### src/rtl/corner_editor_pkg.sv
// Shared constants, types and the per-axis delta helper for the corner editor.
// Screen bounds, margins, step sizes and reset positions all live here.
package corner_editor_pkg;

    localparam int H_MAX       = 1023;
    localparam int V_MAX       = 767;
    localparam int MARGIN      = 20;
    localparam int STEP_SLOW   = 1;
    localparam int STEP_FAST   = 8;
    localparam int HOLD_FRAMES = 30;

    localparam int XW = 11;
    localparam int YW = 10;
    localparam int HW = 5;

    localparam int X_LO = MARGIN;
    localparam int X_HI = H_MAX - MARGIN;
    localparam int Y_LO = MARGIN;
    localparam int Y_HI = V_MAX - MARGIN;

    localparam logic [1:0] CORNER_TL = 2'd0;
    localparam logic [1:0] CORNER_TR = 2'd1;
    localparam logic [1:0] CORNER_BR = 2'd2;
    localparam logic [1:0] CORNER_BL = 2'd3;

    // Element 3 is the most significant field, matching the {x3,x2,x1,x0} bus order.
    localparam logic [3:0][XW-1:0] X_RESET = {XW'(X_LO), XW'(X_HI), XW'(X_HI), XW'(X_LO)};
    localparam logic [3:0][YW-1:0] Y_RESET = {YW'(Y_HI), YW'(Y_HI), YW'(Y_LO), YW'(Y_LO)};

    typedef enum logic {
        ST_IDLE = 1'b0,
        ST_EDIT = 1'b1
    } state_e;

    // Signed move on one axis; opposite buttons cancel.
    function automatic logic signed [11:0] axis_delta(input logic neg, input logic pos,
                                                      input logic [HW-1:0] hold);
        logic signed [11:0] step;
        step = (hold >= HW'(HOLD_FRAMES)) ? 12'(STEP_FAST) : 12'(STEP_SLOW);
        if (pos && !neg)
            return step;
        else if (neg && !pos)
            return -step;
        else
            return 12'sd0;
    endfunction

endpackage

### src/rtl/corner_editor_step.sv
// step_clamp: adds a signed delta to a coordinate in 12-bit signed arithmetic
// and saturates the result into [LO, HI]; never wraps.
module step_clamp #(
    parameter int W  = 11,
    parameter int LO = 0,
    parameter int HI = 1023
) (
    input  logic [W-1:0]       cur,
    input  logic signed [11:0] delta,
    output logic [W-1:0]       res
);

    localparam logic signed [11:0] LO_S = 12'(LO);
    localparam logic signed [11:0] HI_S = 12'(HI);

    logic signed [11:0] sum;

    always_comb begin
        sum = $signed(12'(cur)) + delta;
        if (sum < LO_S)
            res = W'(LO);
        else if (sum > HI_S)
            res = W'(HI);
        else
            res = sum[W-1:0];
    end

endmodule

### src/rtl/corner_editor.sv
// Holds the four quadrilateral corners: seeded by the detector load port,
// refined by button nudges once per video frame on the selected corner.
module corner_editor
    import corner_editor_pkg::*;
(
    input  logic        clock,
    input  logic        reset,
    input  logic        vsync,
    input  logic        edit_en,
    input  logic        btn_up,
    input  logic        btn_down,
    input  logic        btn_left,
    input  logic        btn_right,
    input  logic        btn_next,
    input  logic        load_valid,
    output logic        load_ready,
    input  logic [43:0] load_x,
    input  logic [39:0] load_y,
    output logic [43:0] corners_x,
    output logic [39:0] corners_y,
    output logic [1:0]  sel,
    output logic        corners_changed,
    output state_e      dbg_state
);

    // Load handshake: a transfer happens on every clock edge where load_valid && load_ready.
    state_e state, state_nx;

    logic [3:0][XW-1:0] cx, lcx;
    logic [3:0][YW-1:0] cy, lcy;
    logic [3:0][XW-1:0] lx;
    logic [3:0][YW-1:0] ly;
    logic [HW-1:0]      hold_cnt;
    logic               vsync_q, btn_next_q;
    logic               tick, next_rise, load_fire, editing, any_dir;
    logic               move_en, move_changed;
    logic signed [11:0] dx, dy;
    logic [XW-1:0]      mvx;
    logic [YW-1:0]      mvy;

    always_ff @(posedge clock or posedge reset) begin
        if (reset)
            state <= ST_IDLE;
        else
            state <= state_nx;
    end

    always_comb begin
        state_nx = ST_IDLE;
        if (edit_en)
            state_nx = ST_EDIT;
    end

    assign dbg_state = state;
    assign editing   = (state == ST_EDIT);
    assign tick      = vsync_q & ~vsync;
    assign next_rise = btn_next & ~btn_next_q;
    assign load_fire = load_valid & load_ready;
    assign any_dir   = btn_up | btn_down | btn_left | btn_right;
    assign lx        = load_x;
    assign ly        = load_y;
    assign dx        = axis_delta(btn_left, btn_right, hold_cnt);
    assign dy        = axis_delta(btn_up, btn_down, hold_cnt);

    // One shared clamp per axis for moves, time-shared on the selected corner.
    step_clamp #(.W(XW), .LO(X_LO), .HI(X_HI)) u_move_x (.cur(cx[sel]), .delta(dx), .res(mvx));
    step_clamp #(.W(YW), .LO(Y_LO), .HI(Y_HI)) u_move_y (.cur(cy[sel]), .delta(dy), .res(mvy));

    for (genvar i = 0; i < 4; i++) begin : g_load_clamp
        step_clamp #(.W(XW), .LO(X_LO), .HI(X_HI)) u_load_x (.cur(lx[i]), .delta(12'sd0), .res(lcx[i]));
        step_clamp #(.W(YW), .LO(Y_LO), .HI(Y_HI)) u_load_y (.cur(ly[i]), .delta(12'sd0), .res(lcy[i]));
    end

    // A load on the tick edge drops that frame's move entirely.
    assign move_en      = editing & tick & ~load_fire;
    assign move_changed = move_en & ((mvx != cx[sel]) | (mvy != cy[sel]));

    always_ff @(posedge clock or posedge reset) begin
        if (reset) begin
            cx              <= X_RESET;
            cy              <= Y_RESET;
            sel             <= CORNER_TL;
            hold_cnt        <= '0;
            corners_changed <= 1'b0;
            load_ready      <= 1'b0;
            vsync_q         <= 1'b1;
            btn_next_q      <= 1'b0;
        end else begin
            vsync_q         <= vsync;
            btn_next_q      <= btn_next;
            load_ready      <= 1'b1;
            corners_changed <= load_fire | move_changed;

            if (load_fire) begin
                cx <= lcx;
                cy <= lcy;
            end else if (move_changed) begin
                cx[sel] <= mvx;
                cy[sel] <= mvy;
            end

            // Selection change wins over the tick's hold update; the move itself used the old sel.
            if (!editing) begin
                hold_cnt <= '0;
            end else if (next_rise) begin
                sel      <= sel + 2'd1;
                hold_cnt <= '0;
            end else if (tick && !load_fire) begin
                if (!any_dir)
                    hold_cnt <= '0;
                else if (hold_cnt < HW'(HOLD_FRAMES))
                    hold_cnt <= hold_cnt + 1'b1;
            end
        end
    end

    assign corners_x = cx;
    assign corners_y = cy;

endmodule
### config.mk
export PLATFORM = asap7
export DESIGN_NAME = corner_editor
export DESIGN_NICKNAME = d
export VERILOG_FILES = /design/src/rtl/corner_editor_pkg.sv /design/src/rtl/corner_editor_step.sv /design/src/rtl/corner_editor.sv
export SDC_FILE = /design/constraint.sdc
export NUM_CORES = 1
export LEC_CHECK = 0
export ABC_AREA = 1
export BUFFER_PORTS_ARGS = -buffer_cell BUFx4_ASAP7_75t_R
export CORE_MARGIN = 1.2
export CORE_UTILIZATION = 62
export CORNER = WC
export DETAILED_ROUTE_END_ITERATION = 12
export HOLD_SLACK_MARGIN = 3.0
export PLACE_DENSITY = 0.84
export SLEW_MARGIN = 30
export SYNTH_ARGS = -nofsm -noshare
export SYNTH_HDL_FRONTEND = slang
export SYNTH_HIERARCHICAL = 1
export SYNTH_MINIMUM_KEEP_SIZE = 0
export SYNTH_SLANG_ARGS = --single-unit
### constraint.sdc
# times in ps, capacitances in fF
create_clock -name clock -period 1640 [get_ports clock]
set_input_delay 328 -clock clock [delete_from_list [all_inputs] [get_ports clock]]
set_output_delay 328 -clock clock [all_outputs]
set_load 5 [all_outputs]
==> results.json <==
{
  "status": "complete, no violations",
  "hold_ws_ps": 88.5,
  "cts_resized": 0,
  "clk_pin_slew_ps": 31,
  "rows": 79,
  "p_per_area_mw_per_mm2": 2520,
  "synthMostInstantiatedCell": "NAND2x1",
  "synth_common_cells": "NAND2x1, INVx1, NOR2x1, OAI21x1, AOI21x1",
  "die_w_microns": 23.9,
  "insertion_delay_ps": 84,
  "cts_max_level": 3,
  "gp_congestion": 0.596,
  "grt_pass1_wl_microns": 10000,
  "routedWlPerCell_microns": 1.95,
  "synth_flop_cell": "DFFASRHQNx1",
  "cpPeakStageDelay_ps": 122,
  "timing.setup.tns_ps": 0,
  "min_delay_path_depth": 1,
  "drive_above_1_share_pct": 22.8,
  "fin_util_pct": 70.8,
  "multi_input_area_sq_um": 224,
  "path_class": "register to register",
  "rr_endpoint": "corners_y[9]",
  "power.leakage_nw": 3300,
  "period_needed_ps": 1358,
  "synth_cell_type_count": 41,
  "route.detailed.drc": 0,
  "synth_area_leaders": "NAND2x1, DFFASRHQNx1, OAI21x1",
  "netlist_instances": 2570,
  "cp.arrival_ps": 1415,
  "yosysSeqAreaShare_pct": 12.7,
  "start_util_pct": 62.7,
  "drtAntennaViolNets": 0,
  "max_freq_ghz": 0.736,
  "routed_wl_microns": 6300,
  "reg2reg_depth": 30,
  "worst_path_max_delay_cell": "DFFASRHQNx1",
  "grt_overflow_total": 0,
  "ioPinCount": 183,
  "drtIter0Drc": 491,
  "dp_hpwl_microns": 5310,
  "portBuffers": 182,
  "hold_viol_final": 0,
  "relSlewSlack_pct": 15.4,
  "grt_max_degree": 88,
  "rsz0062_at_grt": "false",
  "die-area_sq_um": 571,
  "clock_sinks": 96,
  "total_power_uw": 814,
  "async_flop_share_pct": 100,
  "yosysTopAreaCell": "NAND2x1",
  "cpMostUsedCell": "NAND2x1",
  "grtUsageTotal_pct": 13.3,
  "grt_pass1_vias": 20600,
  "placed_cells": 3195,
  "worstSetupEndpointType": "register",
  "synthesis.area_sq_um": 287,
  "yosysWarnings": 42,
  "core_sq_um": 457,
  "start_kind": "register",
  "tightest_slew_ps": 271,
  "cp.required_ps": 1697,
  "path_max_fanout": 28,
  "synth_top_area_share_pct": 14.5,
  "ys_ff_latch": 96,
  "first_pass_iters": 4,
  "cap_violations": 0,
  "num_vias": 22300,
  "cts_setup_buffers": 0,
  "root_buffer": "BUFx8",
  "holdPathEnd": "hold_cnt[4]",
  "die_h_microns": 23.9,
  "fillers": 2481,
  "clockBufferDepth": 2,
  "instances_no_fill": 3227,
  "viasPerCell": 6.91,
  "min_from": "hold_cnt[4]",
  "ir_worst_vdd_uv": 1860,
  "hold_path_class": "register to register",
  "finalSetupViolCount": 0,
  "cts_hold_buffers": 0,
  "r2r_slack_ps": 282,
  "regArea_sq_um": 36.4,
  "antenna_cells": 0,
  "cts_buffers": 9,
  "timing.final.crit_share_pct": 82.8,
  "reg2reg_from": "sel[0]",
  "nets": 3168,
  "syn_to_final_growth_pct": 12.9,
  "syn_avg_cell_area_sq_um": 0.112,
  "maxSlewViolCount": 0,
  "tritoncts": "built",
  "fin_skew_ps": 6.03
}
-- metal layers --
metal	routed length, microns	share of wire, %	up-vias	global-route usage (%)
M1	-	-	8814	-
M2	2130	34	11800	30.5
M3	3170	50	1482	27.9
M4	821	13	179	3.97
M5	184	2.9	0	2.06
M6	0	0	0	0
M7	0	0	-	0
-- worst max-delay path: cells and delay by family, from the launching register on --
family	cells	cell delay, ps
simple gates	13	369
buf+inv	8	386
xor+xnor	1	68
fa+ha+maj	1	51
flops	1	122
compound gates	7	307
-- sequential cells by signal, summed over array words and instances (netlist names) --
register / count
sel: 2
corners_changed: 1
load_ready: 1
corners_y: 40
corners_x: 44
dbg_state: 1
hold_cnt: 5
vsync_q: 1
btn_next_q: 1
-- worst max-delay path by stage --
| stage | startpoint | endpoint | slack, ps |
|---|---|---|---|
| 2_1_floorplan | btn_left | corners_y[30] | 296 |
| 3_3_place_gp | btn_up | corners_y[9] | 236 |
| 3_5_place_dp | btn_up | corners_y[9] | 212 |
| 4_1_cts | btn_up | corners_y[9] | 302 |
| 5_1_grt | sel[0] | corners_y[9] | 246 |
| 6_report | sel[0] | corners_y[9] | 282 |
-- area by class of cell --
cell class / count / area share [%]
tap: 158 / 1.42
timing repair buffer: 217 / 7.49
clock buffer: 10 / 0.540
multi-input combinational: 2012 / 69.1
clock inverter: 6 / 0.194
sequential: 96 / 11.2
tie: 358 / 4.84
inverter: 370 / 5.15
-- placed cells by master, fill, tap and decap left out, types with 74 or more instances in the layout --
cell type and count:
AO32x1 74, INVx1 346, AOI21x1 272, NOR2x1 300, DFFASRHQNx1 96, OAI21x1 291, NAND2x1 475, XOR2x2 144
BUFx4 182, AND2x2 107, TIELOx1 261, TIEHIx1 97
-- per-stage QoR --
step | instance area [sq um] | setup WS [ps]
after floorplan | 302 | 296
after CTS | 320 | 302
after global routing | 324 | 246
after detailed placement | 318 | 212
after global placement | 317 | 236
final | 324 | 282
-- where the power goes --
part | internal (mW) | switching, mW
Combinational | 0.250 | 0.424
Sequential | 0.0791 | 0.0177
Clock | 0.0181 | 0.0223
Total | 0.347 | 0.464
-- kinds of logic after synthesis --
logic type	Yosys count	share of synthesized area [%]
xor+xnor	212	11.9
fa+ha+maj	15	0.941
buf+inv	455	9.17
simple gates	1066	36.0
other cells	7	0.107
flops	96	12.7
compound gates	719	29.1
Note: power is estimated with default switching activity, not from simulation.
